File: src/rtl/matmul_apb_if.sv
// APB bus bundle between the stimulus master and the matrix-multiply
// accelerator front-end. Signal names keep the slave-side _i/_o view so that
// the slave module reads exactly like a flat-port APB slave.
interface matmul_apb_if #(
  parameter int BUS_WIDTH  = 32,
  parameter int ADDR_WIDTH = 16,
  parameter int MAX_DIM    = 4
);
  logic                  psel_i;
  logic                  penable_i;
  logic                  pwrite_i;
  logic [MAX_DIM-1:0]    pstrb_i;
  logic [ADDR_WIDTH-1:0] paddr_i;
  logic [BUS_WIDTH-1:0]  pwdata_i;
  logic [BUS_WIDTH-1:0]  prdata_o;
  logic                  pready_o;
  logic                  pslverr_o;

  modport master (
    output psel_i, penable_i, pwrite_i, pstrb_i, paddr_i, pwdata_i,
    input  prdata_o, pready_o, pslverr_o
  );

  modport slave (
    input  psel_i, penable_i, pwrite_i, pstrb_i, paddr_i, pwdata_i,
    output prdata_o, pready_o, pslverr_o
  );
endinterface

File: src/rtl/matmul_apb_slave.sv
// APB slave front-end of the matrix-multiply accelerator.
// Holds the CONTROL register, the operand A/B line buffers and the FLAGS
// register, launches the engine with a one-cycle start pulse and returns
// scratch-pad (SP) lines with one wait state.
//
// The APB setup phase (psel high, penable low) is recognised directly from
// the bus; on the edge that ends it the response (pready/pslverr/read data)
// for the following access cycle is captured, so non-SP transfers complete
// with zero wait states and the response comes straight from registers.
//
// Optional build macro: MATMUL_APB_STRB_EN -- when defined, pstrb_i gates
// each DATA_WIDTH lane on CONTROL and OPERAND writes; when undefined every
// write updates all lanes.
module matmul_apb_slave #(
  parameter int DATA_WIDTH = 8,
  parameter int BUS_WIDTH  = 32,
  parameter int ADDR_WIDTH = 16,
  parameter int MAX_DIM    = BUS_WIDTH / DATA_WIDTH
) (
  input  logic                         clk_i,
  input  logic                         rst_i,
  matmul_apb_if.slave                  apb,
  input  logic                         busy_i,
  input  logic                         flags_we_i,
  input  logic [BUS_WIDTH-1:0]         flags_i,
  output logic [$clog2(MAX_DIM)-1:0]   sp_raddr_o,
  input  logic [BUS_WIDTH-1:0]         sp_rdata_i,
  output logic                         start_o,
  output logic [BUS_WIDTH-1:0]         ctrl_o,
  output logic [MAX_DIM*BUS_WIDTH-1:0] op_a_o,
  output logic [MAX_DIM*BUS_WIDTH-1:0] op_b_o,
  output logic                         busy_o
);

  localparam int LW = $clog2(MAX_DIM);

  localparam logic [4:0] WIN_CTRL  = 5'h00;
  localparam logic [4:0] WIN_OPA   = 5'h04;
  localparam logic [4:0] WIN_OPB   = 5'h08;
  localparam logic [4:0] WIN_FLAGS = 5'h0C;
  localparam logic [4:0] WIN_SP    = 5'h10;

  // Stored CONTROL bits: mode, write/read target, N-1, K-1, M-1.
  // Bit 0 (start) is never stored, so it always reads back as 0.
  localparam logic [BUS_WIDTH-1:0] CTRL_MASK = BUS_WIDTH'(32'h0000_3F3E);

  typedef enum logic [1:0] {
    ST_IDLE   = 2'd0,
    ST_ACCESS = 2'd1,
    ST_WAIT   = 2'd2
  } state_t;

  // Replace the lanes enabled in en_v with new_v, keep the others from old_v.
  function automatic logic [BUS_WIDTH-1:0] lane_merge(
    input logic [BUS_WIDTH-1:0] old_v,
    input logic [BUS_WIDTH-1:0] new_v,
    input logic [MAX_DIM-1:0]   en_v
  );
    logic [BUS_WIDTH-1:0] res_v;
    res_v = old_v;
    for (int i = 0; i < MAX_DIM; i++) begin
      if (en_v[i]) begin
        res_v[i*DATA_WIDTH +: DATA_WIDTH] = new_v[i*DATA_WIDTH +: DATA_WIDTH];
      end
    end
    return res_v;
  endfunction

  // Transfer FSM and captured response
  state_t                         state_q;
  logic [4:0]                     win_q;
  logic [LW-1:0]                  line_q;
  logic                           wr_q;
  logic                           err_q;
  logic                           sp_rd_q;
  logic [BUS_WIDTH-1:0]           rdata_q;
  logic [LW-1:0]                  sp_raddr_q;

  // Architectural state
  logic [BUS_WIDTH-1:0]               ctrl_q;
  logic [MAX_DIM-1:0][BUS_WIDTH-1:0]  op_a_q;
  logic [MAX_DIM-1:0][BUS_WIDTH-1:0]  op_b_q;
  logic [BUS_WIDTH-1:0]               flags_q;
  logic                               start_q;
  logic                               pend_q;

  // Decode
  logic [4:0]           win_s;
  logic [LW-1:0]        line_s;
  logic                 legal_s;
  logic                 err_s;
  logic [BUS_WIDTH-1:0] rd_raw_s;
  logic [BUS_WIDTH-1:0] rdata_s;
  logic                 setup_s;
  logic                 access_s;
  logic                 commit_s;
  logic [MAX_DIM-1:0]   lane_en_s;
  logic [BUS_WIDTH-1:0] ctrl_new_s;
  logic                 ctrl_start_s;
  logic [BUS_WIDTH-1:0] flags_clr_s;
  logic [BUS_WIDTH-1:0] flags_set_s;
  logic                 unused_s;

  assign win_s    = apb.paddr_i[4:0];
  assign line_s   = apb.paddr_i[5 +: LW];
  assign setup_s  = apb.psel_i && !apb.penable_i;
  assign access_s = (state_q == ST_ACCESS) && apb.psel_i && apb.penable_i;
  assign commit_s = access_s && wr_q && apb.pwrite_i && !err_q && !sp_rd_q;
  assign unused_s = ^{apb.paddr_i[ADDR_WIDTH-1:5+LW], apb.pstrb_i};

`ifdef MATMUL_APB_STRB_EN
  assign lane_en_s = apb.pstrb_i;
`else
  assign lane_en_s = {MAX_DIM{1'b1}};
`endif

  assign ctrl_new_s   = lane_merge(ctrl_q, apb.pwdata_i, lane_en_s) & CTRL_MASK;
  assign ctrl_start_s = lane_en_s[0] && apb.pwdata_i[0];
  assign flags_clr_s  = (commit_s && (win_q == WIN_FLAGS)) ? apb.pwdata_i : {BUS_WIDTH{1'b0}};
  assign flags_set_s  = flags_we_i ? flags_i : {BUS_WIDTH{1'b0}};

  assign busy_o     = busy_i || pend_q;
  assign start_o    = start_q;
  assign ctrl_o     = ctrl_q;
  assign op_a_o     = op_a_q;
  assign op_b_o     = op_b_q;
  assign sp_raddr_o = sp_raddr_q;

  // Window decode, error classification and read data for the upcoming access.
  always_comb begin
    legal_s  = 1'b1;
    rd_raw_s = {BUS_WIDTH{1'b0}};
    case (win_s)
      WIN_CTRL:  rd_raw_s = ctrl_q;
      WIN_OPA:   rd_raw_s = op_a_q[line_s];
      WIN_OPB:   rd_raw_s = op_b_q[line_s];
      WIN_FLAGS: rd_raw_s = flags_q;
      WIN_SP:    rd_raw_s = {BUS_WIDTH{1'b0}};
      default:   legal_s  = 1'b0;
    endcase
    err_s = !legal_s
         || ((win_s == WIN_SP) && apb.pwrite_i)
         || (apb.pwrite_i && busy_o &&
             ((win_s == WIN_CTRL) || (win_s == WIN_OPA) || (win_s == WIN_OPB)));
    if (err_s || apb.pwrite_i) begin
      rdata_s = {BUS_WIDTH{1'b0}};
    end else begin
      rdata_s = rd_raw_s;
    end
  end

  // APB response decoded from the FSM state; SP data is passed through in WAIT.
  always_comb begin
    apb.pready_o  = 1'b0;
    apb.pslverr_o = 1'b0;
    apb.prdata_o  = {BUS_WIDTH{1'b0}};
    case (state_q)
      ST_ACCESS: begin
        apb.pready_o  = !sp_rd_q;
        apb.pslverr_o = !sp_rd_q && err_q;
        apb.prdata_o  = rdata_q;
      end
      ST_WAIT: begin
        apb.pready_o  = 1'b1;
        apb.pslverr_o = 1'b0;
        apb.prdata_o  = sp_rdata_i;
      end
      default: begin
        apb.pready_o  = 1'b0;
        apb.pslverr_o = 1'b0;
        apb.prdata_o  = {BUS_WIDTH{1'b0}};
      end
    endcase
  end

  // Transfer FSM: capture the response at the end of each setup phase, go to
  // WAIT for SP reads, abort to IDLE whenever the access phase is not held.
  always_ff @(posedge clk_i or posedge rst_i) begin
    if (rst_i) begin
      state_q    <= ST_IDLE;
      win_q      <= 5'h00;
      line_q     <= {LW{1'b0}};
      wr_q       <= 1'b0;
      err_q      <= 1'b0;
      sp_rd_q    <= 1'b0;
      rdata_q    <= {BUS_WIDTH{1'b0}};
      sp_raddr_q <= {LW{1'b0}};
    end else begin
      case (state_q)
        ST_IDLE:   state_q <= setup_s ? ST_ACCESS : ST_IDLE;
        ST_ACCESS: begin
          if (setup_s) begin
            state_q <= ST_ACCESS;
          end else if (access_s && sp_rd_q) begin
            state_q <= ST_WAIT;
          end else begin
            state_q <= ST_IDLE;
          end
        end
        ST_WAIT:   state_q <= setup_s ? ST_ACCESS : ST_IDLE;
        default:   state_q <= ST_IDLE;
      endcase
      if (setup_s) begin
        win_q   <= win_s;
        line_q  <= line_s;
        wr_q    <= apb.pwrite_i;
        err_q   <= err_s;
        sp_rd_q <= (win_s == WIN_SP) && !apb.pwrite_i;
        rdata_q <= rdata_s;
        if (win_s == WIN_SP) begin
          sp_raddr_q <= line_s;
        end
      end
    end
  end

  // Register file updates, start pulse / pending-start tracking and flag OR/W1C.
  always_ff @(posedge clk_i or posedge rst_i) begin
    if (rst_i) begin
      ctrl_q  <= {BUS_WIDTH{1'b0}};
      op_a_q  <= {(MAX_DIM*BUS_WIDTH){1'b0}};
      op_b_q  <= {(MAX_DIM*BUS_WIDTH){1'b0}};
      flags_q <= {BUS_WIDTH{1'b0}};
      start_q <= 1'b0;
      pend_q  <= 1'b0;
    end else begin
      start_q <= commit_s && (win_q == WIN_CTRL) && ctrl_start_s;
      if (commit_s && (win_q == WIN_CTRL) && ctrl_start_s) begin
        pend_q <= 1'b1;
      end else if (busy_i) begin
        pend_q <= 1'b0;
      end
      if (commit_s) begin
        case (win_q)
          WIN_CTRL: ctrl_q <= ctrl_new_s;
          WIN_OPA:  op_a_q[line_q] <= lane_merge(op_a_q[line_q], apb.pwdata_i, lane_en_s);
          WIN_OPB:  op_b_q[line_q] <= lane_merge(op_b_q[line_q], apb.pwdata_i, lane_en_s);
          default:  ;
        endcase
      end
      // Engine set is ORed after the clear, so it wins on a per-bit collision.
      flags_q <= (flags_q & ~flags_clr_s) | flags_set_s;
    end
  end

endmodule

File: src/flat_wrapper.sv
// flat-port wrapper written by rule: the top's interface ports become plain ports
module matmul_apb_slave_flat 
#(
  parameter int DATA_WIDTH = 8,
  parameter int BUS_WIDTH  = 32,
  parameter int ADDR_WIDTH = 16,
  parameter int MAX_DIM    = BUS_WIDTH / DATA_WIDTH
)
  (clk_i, rst_i, busy_i, flags_we_i, flags_i, sp_raddr_o, sp_rdata_i, start_o, ctrl_o, op_a_o, op_b_o, busy_o, apb_psel_i, apb_penable_i, apb_pwrite_i, apb_pstrb_i, apb_paddr_i, apb_pwdata_i, apb_prdata_o, apb_pready_o, apb_pslverr_o);
  matmul_apb_if #(.BUS_WIDTH(BUS_WIDTH), .ADDR_WIDTH(ADDR_WIDTH), .MAX_DIM(MAX_DIM)) apb_i ();
  input  logic clk_i;
  input  logic rst_i;
  input  logic busy_i;
  input  logic flags_we_i;
  input  logic [BUS_WIDTH-1:0] flags_i;
  output logic [$clog2(MAX_DIM)-1:0] sp_raddr_o;
  input  logic [BUS_WIDTH-1:0] sp_rdata_i;
  output logic start_o;
  output logic [BUS_WIDTH-1:0] ctrl_o;
  output logic [MAX_DIM*BUS_WIDTH-1:0] op_a_o;
  output logic [MAX_DIM*BUS_WIDTH-1:0] op_b_o;
  output logic busy_o;
  input wire logic [$bits(apb_i.psel_i)-1:0] apb_psel_i;
  input wire logic [$bits(apb_i.penable_i)-1:0] apb_penable_i;
  input wire logic [$bits(apb_i.pwrite_i)-1:0] apb_pwrite_i;
  input wire logic [$bits(apb_i.pstrb_i)-1:0] apb_pstrb_i;
  input wire logic [$bits(apb_i.paddr_i)-1:0] apb_paddr_i;
  input wire logic [$bits(apb_i.pwdata_i)-1:0] apb_pwdata_i;
  output wire logic [$bits(apb_i.prdata_o)-1:0] apb_prdata_o;
  output wire logic [$bits(apb_i.pready_o)-1:0] apb_pready_o;
  output wire logic [$bits(apb_i.pslverr_o)-1:0] apb_pslverr_o;
  assign apb_i.psel_i = apb_psel_i;
  assign apb_i.penable_i = apb_penable_i;
  assign apb_i.pwrite_i = apb_pwrite_i;
  assign apb_i.pstrb_i = apb_pstrb_i;
  assign apb_i.paddr_i = apb_paddr_i;
  assign apb_i.pwdata_i = apb_pwdata_i;
  assign apb_prdata_o = apb_i.prdata_o;
  assign apb_pready_o = apb_i.pready_o;
  assign apb_pslverr_o = apb_i.pslverr_o;
  matmul_apb_slave #(.DATA_WIDTH(DATA_WIDTH), .BUS_WIDTH(BUS_WIDTH), .ADDR_WIDTH(ADDR_WIDTH), .MAX_DIM(MAX_DIM)) u_core (.clk_i(clk_i), .rst_i(rst_i), .apb(apb_i), .busy_i(busy_i), .flags_we_i(flags_we_i), .flags_i(flags_i), .sp_raddr_o(sp_raddr_o), .sp_rdata_i(sp_rdata_i), .start_o(start_o), .ctrl_o(ctrl_o), .op_a_o(op_a_o), .op_b_o(op_b_o), .busy_o(busy_o));
endmodule
File: config.mk
export PLATFORM = asap7
export DESIGN_NAME = matmul_apb_slave_flat
export DESIGN_NICKNAME = d
export VERILOG_FILES = /design/src/rtl/matmul_apb_if.sv /design/src/rtl/matmul_apb_slave.sv /design/src/flat_wrapper.sv
export SDC_FILE = /design/constraint.sdc
export NUM_CORES = 1
export LEC_CHECK = 0
export ABC_AREA = 1
export BUFFER_PORTS_ARGS = -buffer_cell BUFx4_ASAP7_75t_R
export CAP_MARGIN = 25
export CORE_AREA = 1.5 1.5 27.3 27.5
export CORNER = TC
export CTS_CLUSTER_DIAMETER = 25
export DETAILED_ROUTE_END_ITERATION = 6
export DIE_AREA = 0 0 28.8 29
export GPL_TIMING_DRIVEN = 0
export HOLD_SLACK_MARGIN = 15.0
export PLACE_DENSITY = 0.84
export SETUP_SLACK_MARGIN = 10.0
export SYNTH_ARGS = -nofsm -noshare
export SYNTH_HDL_FRONTEND = slang
export SYNTH_SLANG_ARGS = --single-unit
File: constraint.sdc
# times in ps, capacitances in fF
create_clock -name clk_i -period 1150 [get_ports clk_i]
set_input_delay 172.5 -clock clk_i [delete_from_list [all_inputs] [get_ports clk_i]]
set_output_delay 172.5 -clock clk_i [all_outputs]
set_load 1 [all_outputs]
* After elaboration in Yosys (flattened, before gate mapping)
Cells that the tools add are included.
Operators by class: $add $sub $neg 0, multipliers 0, divide/modulo/power cells 0, order comparisons 3, eq/ne operators 9, shift operators 0, muxes and demuxes 38, bitwise logic cells 3, reductions and logical operators 38
Operators by type and width (count):
- 128-bit bitwise mux | 2
- 32-bit 2-to-1 mux | 6
- 32-bit binary-select mux with 2-bit select | 2
- 8-bit 2-to-1 mux | 16
- 32-bit case mux with 4 select lines | 1
- 32-bit demux with 2-bit select | 1
- 32-bit case mux with 2 select lines | 1
- 32-bit AND | 1
- 32-bit inverter | 1
- 32-bit OR | 1
- 5-bit by 4-bit equality test with 1-bit output, second input constant | 4
- 1-bit logical AND | 17
- 5-bit by 3-bit equality test with 1-bit output, second input constant | 2
- 5-bit zero test | 2
- 2-bit AND reduction | 4
- 1-bit logical OR | 6
- 2-bit by 3-bit < comparator with 1-bit output, second input constant | 2
- 5-bit equality test, second input constant | 1
- 1-bit zero test | 5
- 1-bit 2-to-1 mux | 5
- 5-bit OR reduction | 1
- 2-bit 2-to-1 mux | 2
- 2-bit case mux with 2 select lines | 1
- 2-bit by 1-bit equality test with 1-bit output, second input constant | 1
- 6 further kinds | 6
Word-level totals: register bits 347, latch bits 0, bits in writable memories 0, memory bits (read-only) 0, bits of input ports 123, output and inout port bits 326, logic and storage cells 111, memories kept 0

* Longest topological paths before layout
Gate-level depths: netlist of run 1.
word-level depth 12, gate-level depth with buffers 10, gate-level depth less buffers 8

* Least setup slack after synthesis of run 1
OpenSTA, ideal clock, no wires.
kind input to register, start point in apb_psel_i, end point reg u_core.ctrl_q[13], in the netlist u_core.ctrl_o[13], setup time 26.5 ps, arrival time 386.8 ps, required time 1123.5 ps, slack 736.7 ps, stages on the path 9, path buffers 2, cell sequence BUFx3 -> NAND2x1 -> NOR2x1 -> NAND2x2 -> NOR2x1 -> NAND2x1 -> BUFx2 -> NAND2x1 -> OAI21x1
Between the ends: word-level cells in the longest chain between the ends 7
RTL lines:
- start: declaration | line flat_wrapper.sv:23 | input wire logic [$bits(apb_i.psel_i)-1:0] apb_psel_i;
- 1-bit logical AND (2 in series) | line matmul_apb_slave.sv:107 | assign access_s = (state_q == ST_ACCESS) && apb.psel_i && apb.penable_i;
- 1-bit logical AND (4 in series) | line matmul_apb_slave.sv:108 | assign commit_s = access_s && wr_q && apb.pwrite_i && !err_q && !sp_rd_q;
- 2-bit AND reduction (no line)
- end signal: assignment | line matmul_apb_slave.sv:220 | ctrl_q <= {BUS_WIDTH{1'b0}};
- end signal: assignment | line matmul_apb_slave.sv:235 | WIN_CTRL: ctrl_q <= ctrl_new_s;
- end: declaration | line matmul_apb_slave.sv:80 | logic [BUS_WIDTH-1:0] ctrl_q;
No other way between the ends. A chain may end at the register's enable or synchronous reset.

* Worst setup path after layout of run 1
start point reg u_core.state_q[1], end point out apb_prdata_o[21]
Between the ends: word-level cells in the longest chain between the ends 2, elaborated cells on any way between the ends 3, those cells by class eq/ne: 2; mux: 1
RTL lines:
- start: declaration | line matmul_apb_slave.sv:70 | state_t state_q;
- start signal: assignment | line matmul_apb_slave.sv:190 | ST_IDLE: state_q <= setup_s ? ST_ACCESS : ST_IDLE;
- start signal: assignment | line matmul_apb_slave.sv:200 | ST_WAIT: state_q <= setup_s ? ST_ACCESS : ST_IDLE;
- 2-bit equality test / 2-bit by 1-bit equality test with 1-bit output (equally long branches) | line matmul_apb_slave.sv:157 | case (state_q)
- 32-bit case mux with 2 select lines * | line matmul_apb_slave.sv:157
- end: declaration | line flat_wrapper.sv:29 | output wire logic [$bits(apb_i.prdata_o)-1:0] apb_prdata_o;
Every way passes the cells marked *; elsewhere a longest branch is shown, timed or not.

==> reports/results.ini, run 1 <==
[grt]
grt_usage_pct=15.2
grt_max_degree=54
first_global_vias=23400
grt_pass1_wl_um=15300
overflow=0

[routing]
drc=0
drtIter0Drc=532
wl_per_cell_um=3.04
wl_um=10900
ant_nets=0
num_vias=27100
firstDrtPassIters=4
viasPerCell=7.54

[power_and_ir_drop]
power_frac_clock_pct=43.9
comb_power_share_pct=22.9
p_leak_nw=348
p_seq_share_pct=33.2
fin_total_pwr_w=0.000631
power.switching_w=0.000244
power_density_mw_per_mm2=1500
ir_drop_v=0.000969
swShare_pct=38.6
cellInternalPower_w=0.000387

[setup_path]
worst_ep_required_time_ps=978
cp-start-kind=flop
path_cells=NAND2x1, INVx1, BUFx2, AO22x1, BUFx4
crit_family=buffers and inverters
crit_fanout=10
path_buf_inv=3
path_class=flop to output pin
arrival_ps=317
cp-end-kind=output pin
cp_slowest_cell=DFFASRHQNx1
crit_path_max_incr_delay_ps=70

[cells_and_area]
drive_gt1_share_pct=22.8
nFillCells=3525
diodes=0
multi_input_area_um2=179
nets=3461
fin_area_um2=421
seq_area_um2=132
stdcell_count=3589
area_growth_pct=20.9

[synth]
yosys.area_share.simple_pct=30.3
synthAdderAreaFrac_pct=0
yosysTopAreaCellShare_pct=37.7
async_reset_ff_share_pct=100
syn_area_per_cell_um2=0.136
synth_area_um2=349
synth_comb_area_leader=simple AND/OR/NAND/NOR gates
synth_xor_xnor_area_share_pct=0
synth_top_area_cell=DFFASRHQNx1
yosys_warnings=1
synth.area.top_cells=DFFASRHQNx1, OAI21x1, NAND3x1, NAND2x1, INVx1
synth_cells=2564
ys.flop_type=DFFASRHQNx1
synth_compound_area_share_pct=21.2
ys_seq_area_share_pct=37.7
synth-seq-cells=347
ys_types=25
yosysMostFrequentCell=OAI21x1
synthTopCellsByCount=OAI21x1, NAND2x1, INVx1

[timing]
clock_skew_ps=9.75
min_period_over_period_pct=42.6
setup_viol=0
setup_ws_ps=661
hold_violations=0
max_slew_margin_pct=51.1
fmax_mhz=2040
hold_ws_ps=56.1
worst-slew-pin-transition_ps=156
fin_crit_ps=489
rsz0062_at_grt=no
drv_slew=0

[clock_tree]
postCtsSetupBuffers=0
h-tree-depth=1
post_cts_resized=0
cts_made_buffers=20
clk_latency_ps=95
cts_tree=built
cts.sinks=347
cts_hold_buf=0
cts.path.max_buffers=3
cts-root-buf=BUFx8
path_clk_slew_ps=16

[floorplanning]
rows=95
die-area_um2=835
core_um2=661
start_util_pct=52.8
pin_count=449
die-width_um=28.8
die_h_um=29

[placed_design]
gp_congestion=0.610
place_worst_setup_slack_ps=652
dp_cells=3554
port_buffers=379
dpl-instance-area_um2=413
dpl.hpwl_um=8710

[worst_hold_path]
hp-class=flop to flop

[job]
drv_cap=0

[outcome]
status=finished clean

==> power by group through the flow <==
stage	sequential [W]	clock [W]	combinational, W
final	0.000210	0.000277	0.000144
after global routing	0.000210	0.000284	0.000148
after CTS	0.000210	0.000274	0.000142
after detailed placement	0.000215	0	0.000142
after global placement	0.000217	0	0.000138
after floorplan	0.000216	0	0.000107
==> cell usage in the layout (no fill, tap or decap), types with 4 or more instances in the layout <==
cell / n
BUFx3: 41
BUFx4f: 14
TIEHIx1: 347
OA21x2: 44
DFFASRHQNx1: 347
BUFx16f: 20
NOR3x1: 35
TIELOx1: 21
NAND3x1: 300
BUFx4: 403
AO22x1: 32
AO21x1: 43
INVx1: 392
AOI21x1: 65
BUFx2: 168
NAND2x1: 399
AND3x1: 5
BUFx8: 6
NOR2x1: 138
OAI21x1: 459
BUFx24: 5
BUFx10: 4
AND2x2: 47
INVx4: 4
==> registers in the layout, summed over array words and instances, names as in the netlist, 2 cells and up <==
register / count
u_core.op_a_o: 128
u_core.op_b_o: 128
u_core.flags_q: 32
u_core.rdata_q: 32
u_core.ctrl_o: 11
u_core.win_q: 5
u_core.line_q: 2
u_core.sp_raddr_o: 2
u_core.state_q: 2
==> metrics by stage <==
step | util [%] | TNS, ps
final | 63.8 | 0
after global routing | 63.8 | 0
after CTS | 63.8 | 0
after detailed placement | 62.5 | 0
after global placement | 62.1 | -101796
after floorplan | - | 0
==> worst register-to-register path, stage by stage (launching register included) <==
cell and delay [ps]:
DFFASRHQNx1 70, NAND2x1 26, NOR2x1 23, NAND2x2 37, NOR2x1 28, NAND2x1 30, BUFx4f 39, BUFx4f 41
OAI21x1 18, NAND2x1 18
==> cells by family (layout without fill, tap and decap cells) <==
kind of cell,after synthesis,after routing
AO/OA/AOI/OAI,646,646
buffers and inverters,643,1064
flip-flops,347,347
other,2,368
AND/OR/NAND/NOR,926,926
==> metal layers <==
layer / wire [µm] / global-route usage, % / up-vias
M1: - / - / 9262
M2: 3380 / 33.5 / 14900
M3: 5160 / 30.7 / 2548
M4: 1890 / 7.17 / 371
M5: 430 / 3.21 / 10
M6: 13 / 0 / 6
M7: 19 / 0.195 / -
==> area by class of cell <==
cell class	count	share of cell area, %
Tap cell	238	1.65
Timing Repair Buffer	386	9.85
Inverter	393	4.09
Tie cell	368	3.82
Clock inverter	7	0.145
Buffer	250	4.82
Clock buffer	28	1.81
Sequential cell	347	31.2
Multi-Input combinational cell	1572	42.6
==> path summary, 6_finish.rpt <==
check | start | end | slack, ps | cells after the start
max | u_core.state_q[1] | apb_prdata_o[21] | 661 | 5
min | u_core.flags_q[21] | u_core.flags_q[21] | 56 | 1
max reg2reg | u_core.state_q[1] | u_core.op_b_o[61] | 798 | 9
min reg2reg | u_core.flags_q[21] | u_core.flags_q[21] | 56 | 1
max in group asynchronous | rst_i | u_core.op_b_o[69] | 808 | 6
min in group asynchronous | rst_i | u_core.flags_q[25] | 101 | 2
Note: power is estimated with default switching activity, not from simulation.
==> run 2: changes to the inputs <==
--- a/config.mk
+++ b/config.mk
@@ -5,17 +5,17 @@
 export SDC_FILE = /design/constraint.sdc
 export NUM_CORES = 1
 export LEC_CHECK = 0
-export ABC_AREA = 1
+export ABC_AREA = 0
 export BUFFER_PORTS_ARGS = -buffer_cell BUFx4_ASAP7_75t_R
 export CAP_MARGIN = 25
-export CORE_AREA = 1.5 1.5 27.3 27.5
+export CORE_AREA = 1.5 1.5 24.8 25
 export CORNER = TC
 export CTS_CLUSTER_DIAMETER = 25
 export DETAILED_ROUTE_END_ITERATION = 6
-export DIE_AREA = 0 0 28.8 29
+export DIE_AREA = 0 0 26.3 26.5
 export GPL_TIMING_DRIVEN = 0
 export HOLD_SLACK_MARGIN = 15.0
-export PLACE_DENSITY = 0.84
+export PLACE_DENSITY = 0.83
 export SETUP_SLACK_MARGIN = 10.0
 export SYNTH_ARGS = -nofsm -noshare
 export SYNTH_HDL_FRONTEND = slang
==> constraint.sdc (replaced) <==
# times in ps, capacitances in fF
create_clock -name clk_i -period 400 [get_ports clk_i]
set_input_delay 60 -clock clk_i [delete_from_list [all_inputs] [get_ports clk_i]]
set_output_delay 60 -clock clk_i [all_outputs]
set_load 1 [all_outputs]
==> reports/results.ini, run 2 <==
[timing]
fin_crit_ps=381
setup_ws_ps=18.7
hold_ws_ps=20.1
worst-slew-pin-transition_ps=243
fmax_mhz=2620
max_slew_margin_pct=24.0
drv_slew=0
clock_skew_ps=11.8
rsz0062_at_grt=no
setup_viol=0
hold_violations=0
min_period_over_period_pct=95.3

[setup_path]
rr_worst_depth=7
cp-end-kind=output pin
r2r-start=u_core.sp_rd_q
arrival_ps=321
worst_ep_required_time_ps=340
path_class=flop to output pin
reg2reg_slack_ps=44
crit_fanout=10
cp-start-kind=flop
timing.rr.end=u_core.op_a_o[115]

[worst_hold_path]
min_to=u_core.win_q[4]
hp-class=primary input to flop
hold_start=apb_paddr_i[4]
holdPathStages=3

[clock_tree]
cts_tree=built
cts_made_buffers=20
h-tree-depth=1
cts.sinks=347
cts.path.max_buffers=3
path_clk_slew_ps=18
cts-root-buf=BUFx8
clk_latency_ps=95

[power_and_ir_drop]
ir_drop_v=0.00339
p_leak_nw=339
power_density_mw_per_mm2=5820

[grt]
first_global_vias=20800
grt_usage_pct=15.5
grt_pass1_wl_um=13200
overflow=0
grt_max_degree=98

[floorplanning]
die-area_um2=697
rows=86
die_h_um=26.5
start_util_pct=50.5
pin_count=449
core_um2=540
die-width_um=26.3

[cells_and_area]
drive_gt1_share_pct=40.7
final_common_cell=BUFx4
diodes=0
nFillCells=2723
mostFrequentLayoutCells=BUFx4, NAND2x1, DFFASRHQNx1, TIEHIx1, INVx1
area_growth_pct=29.1
nets=2997

[routing]
firstDrtPassIters=4
viasPerCell=7.66
wl_um=9350
drc=0
drtIter0Drc=559
num_vias=23400
ant_nets=0
wl_per_cell_um=3.06

[synth]
syn_area_per_cell_um2=0.138
yosys.area_share.simple_pct=15.4
synth_area_um2=273
synth_comb_area_leader=compound AO/OA/AOI/OAI gates
synthTopCellsByCount=NAND2x1, DFFASRHQNx1, INVx1
synth_compound_area_share_pct=24.8
ys_types=29
synthAdderAreaFrac_pct=0
synth_cells=1971
synth_top_area_cell=DFFASRHQNx1
ys.flop_type=DFFASRHQNx1
synth_xor_xnor_area_share_pct=0
synth.area.top_cells=DFFASRHQNx1, NAND2x1, OA21x2, INVx1, OA211x2
yosysTopAreaCellShare_pct=48.2
async_reset_ff_share_pct=100
yosys_warnings=1
synth-seq-cells=347
yosysMostFrequentCell=NAND2x1
ys_seq_area_share_pct=48.2

[job]
drv_cap=0

[placed_design]
dpl.hpwl_um=7090
port_buffers=380
gp_congestion=0.623
place_worst_setup_slack_ps=59.1

[outcome]
status=finished clean

-- run 2: changes by cell type in the layout (fill, tap and decap cells not counted), sizes merged, moves of 64 or more --
cell	previous run	this run
BUF	664	728
NAND3	300	2
NOR2	138	26
OA21	44	312
OA211	0	107
OAI21	459	0
-- run 2: routing by layer --
layer	up-vias	routed length [µm]	GRT usage [%]
M1	7773	-	-
M2	12700	2770	33.5
M3	2487	4510	32.1
M4	422	1590	6.17
M5	14	454	4.16
M6	4	15	0.176
M7	-	12	0.176
-- run 2: worst max path at each step --
stage	to	from	slack (ps)	depth (start not counted)
final	apb_prdata_o[0]	u_core.state_q[1]	19	5
after detailed placement	u_core.op_a_o[22]	apb_psel_i	59	9
after floorplan	u_core.ctrl_o[10]	rst_i	29	1
after global routing	apb_prdata_o[1]	u_core.state_q[1]	10	5
after CTS	apb_prdata_o[0]	u_core.state_q[0]	13	5
after global placement	u_core.op_a_o[57]	rst_i	-117	2
-- run 2: what timing repair did --
item                                    CTS  global route
setup buffers                             0             0
endpoints found under the hold margin   395             0
endpoints found under the setup margin    0            30
hold buffers                            132             0
resized for setup                         0             3
-- run 2: stage by stage --
stage                     TNS, ps  total power [W]  utilization [%]  instances  area [µm²]
after global routing            0          0.00208             65.1       3060         352
after detailed placement        0          0.00125             61.8       2892         334
after CTS                       0          0.00204             65.1       3060         352
final                           0          0.00205             65.1       3060         352
after global placement     -30339          0.00125             61.5       2889         332
after floorplan                 0          0.00114                -       2337         289
-- run 2: cell type report --
type / count / area [µm²] / share of cell area, %
tap: 172 / 5.02 / 1.42
sequential: 347 / 132 / 37.4
timing repair buffer: 515 / 49.7 / 14.1
tie: 368 / 16.1 / 4.57
clock inverter: 7 / 0.685 / 0.195
buffer: 184 / 16.6 / 4.70
clock buffer: 29 / 7.81 / 2.22
inverter: 343 / 15.2 / 4.31
multi-input combinational: 1095 / 109 / 31.1
-- run 2: where the power goes --
group / total [W] / leakage, nW / internal, W / switching (W)
logic: 0.000336 / 258 / 0.000157 / 0.000178
clock network: 0.000800 / 13.0 / 0.000419 / 0.000381
registers: 0.000913 / 68.8 / 0.000887 / 0.0000265
total: 0.00205 / 339 / 0.00146 / 0.000586
-- run 2: critical path, cell delays in order, from the launching register on --
cell and delay [ps]:
DFFASRHQNx1 68, INVx1 17, AND2x2 30, BUFx2 41, AO22x1 39, BUFx4 28
-- run 2: logic make-up (layout without fill, tap and decap cells) --
logic type | after synthesis | after routing
simple gates | 471 | 471
compound gates | 624 | 624
buf+inv | 527 | 1078
other cells | 2 | 368
flops | 347 | 347
==> run 3: changes to the inputs <==
--- a/config.mk
+++ b/config.mk
@@ -5,17 +5,17 @@
 export SDC_FILE = /design/constraint.sdc
 export NUM_CORES = 1
 export LEC_CHECK = 0
-export ABC_AREA = 0
+export ABC_AREA = 1
 export BUFFER_PORTS_ARGS = -buffer_cell BUFx4_ASAP7_75t_R
 export CAP_MARGIN = 25
-export CORE_AREA = 1.5 1.5 24.8 25
+export CORE_AREA = 1.5 1.5 27.3 27.5
 export CORNER = TC
 export CTS_CLUSTER_DIAMETER = 25
 export DETAILED_ROUTE_END_ITERATION = 6
-export DIE_AREA = 0 0 26.3 26.5
+export DIE_AREA = 0 0 28.8 29
 export GPL_TIMING_DRIVEN = 0
 export HOLD_SLACK_MARGIN = 15.0
-export PLACE_DENSITY = 0.83
+export PLACE_DENSITY = 0.84
 export SETUP_SLACK_MARGIN = 10.0
 export SYNTH_ARGS = -nofsm -noshare
 export SYNTH_HDL_FRONTEND = slang
==> constraint.sdc (replaced) <==
# times in ps, capacitances in fF
create_clock -name clk_i -period 330 [get_ports clk_i]
set_input_delay 49.5 -clock clk_i [delete_from_list [all_inputs] [get_ports clk_i]]
set_output_delay 49.5 -clock clk_i [all_outputs]
set_load 1 [all_outputs]
==> reports/results.ini, run 3 (synthesis results as in run 1) <==
[timing]
max_slew_margin_pct=10.6
clock_skew_ps=10.1
tns_ps=-104
drv_slew=0
setup_viol=31
rsz0062_at_grt=yes
min_period_over_period_pct=102
worst-slew-pin-transition_ps=286
fin_crit_ps=335
fmax_mhz=2980
hold_violations=0
setup_ws_ps=-5.23

[routing]
viasPerCell=7.51
drtIter0Drc=629
wl_per_cell_um=3.04
drc=0
wl_um=11300
wl_m4_um=2000
wl_m3_um=5450
ant_nets=0
firstDrtPassIters=6
num_vias=28100
m2_length_um=3440

[clock_tree]
cts.sinks=347
cts_tree=built
cts.path.max_buffers=3
cts-root-buf=BUFx8
cts_made_buffers=21
clk_latency_ps=94
path_clk_slew_ps=18
h-tree-depth=1

[power_and_ir_drop]
p_seq_share_pct=32.5
power_frac_clock_pct=43.7
power_density_mw_per_mm2=5140
fin_total_pwr_w=0.00225
p_leak_nw=378
power.switching_w=0.000864
cellInternalPower_w=0.00138
ir_drop_v=0.00395
comb_power_share_pct=23.8
swShare_pct=38.5

[setup_path]
path_class=flop to output pin
crit_path_max_incr_delay_ps=62
cp_slowest_cell=DFFASRHQNx1
cp-end-kind=output pin
worst_ep_required_time_ps=281
crit_family=buffers and inverters
crit_top_cell=BUFx6f
crit_fanout=7
arrival_ps=286
path_buf_inv=4
cp-start-kind=flop
path_cells=BUFx3, NAND2x2, INVx4, BUFx6f, AO22x2, BUFx6f

[placed_design]
dpl.hpwl_um=8700
port_buffers=379
gp_congestion=0.619

[cells_and_area]
nets=3609
multi_input_area_um2=180
mostFrequentLayoutCells=OAI21x1, NAND2x1, INVx1, BUFx4
diodes=0
final_common_cell=OAI21x1
nFillCells=3421
drive_gt1_share_pct=27.2
seq_area_um2=132
area_growth_pct=25.3

[grt]
first_global_vias=24400
grt_pass1_wl_um=15900
grt_max_degree=124
grt_usage_pct=15.8
overflow=0

[floorplanning]
die-width_um=28.8
die_h_um=29
rows=95
pin_count=449
core_um2=661
die-area_um2=835
start_util_pct=52.8

[job]
drv_cap=0

[outcome]
status=finished, violations left
violations=setup timing

[worst_hold_path]
hp-class=primary input to flop

## run 3: timing repair
action | in CTS | in global routing
hold buffers | 133 | 0
hold endpoints to repair | 405 | 0
endpoints found under the setup margin | 241 | 299
gates resized for setup | 67 | 154
pin swaps | 3 | 34
setup buffers | 8 | 4
cloned | 2 | 4
## run 3: routing by layer
layer  global-route usage, %  part of all wire [%]
M3                      32.0                    48
M2                      34.4                    30
M5                      3.56                   4.0
M4                      7.27                    18
M6                         0                0.0088
M7                         0                     0
## run 3: cell type report
| class | count | share of cell area [%] |
|---|---|---|
| multi-input combinational | 1572 | 41.3 |
| clock inverter | 7 | 0.143 |
| tie | 368 | 3.68 |
| buffer | 250 | 5.27 |
| clock buffer | 29 | 1.80 |
| sequential | 347 | 30.1 |
| timing repair buffer | 533 | 12.2 |
| inverter | 393 | 3.98 |
| tap | 238 | 1.59 |
## run 3: path summary, 6_finish.rpt
check | from | to | slack [ps] | cells past startpoint
hold / removal | flags_i[22] | u_core.flags_q[22] | 17 | 5
setup / recovery | u_core.state_q[1] | apb_prdata_o[9] | -5 | 6
hold reg to reg | u_core.flags_q[7] | u_core.flags_q[7] | 56 | 1
setup reg to reg | u_core.state_q[1] | u_core.op_b_o[51] | 7 | 9
min in group asynchronous | rst_i | u_core.rdata_q[21] | 35 | 5
max in group asynchronous | rst_i | u_core.op_a_o[35] | 65 | 6
## run 3: worst min-delay path: stages
cell and delay [ps]:
BUFx2 15, BUFx4 24, BUFx2 18, NAND2x1 10
OAI21x1 9
## run 3: per-stage QoR
| step | utilization, % | area [µm²] | setup slack [ps] | cells | hold slack, ps |
|---|---|---|---|---|---|
| 2_1_floorplan | - | 365 | 34.6 | 2930 | 45.2 |
| 3_3_place_gp | 62.1 | 410 | -98.3 | 3547 | 56.1 |
| 3_5_place_dp | 62.3 | 412 | -41.8 | 3550 | 56.4 |
| 4_1_cts | 65.4 | 432 | -8.62 | 3729 | 15.1 |
| 5_1_grt | 66.1 | 437 | -12.9 | 3737 | 16.6 |
| 6_report | 66.1 | 437 | -5.23 | 3737 | 17.0 |
## run 3: power groups by stage
stage | logic (W) | clock network [W] | registers (W)
after floorplan | 0.000373 | 0 | 0.000751
after global placement | 0.000481 | 0 | 0.000752
after detailed placement | 0.000489 | 0 | 0.000751
after CTS | 0.000519 | 0.000975 | 0.000732
after global routing | 0.000548 | 0.00101 | 0.000731
final | 0.000534 | 0.000981 | 0.000731
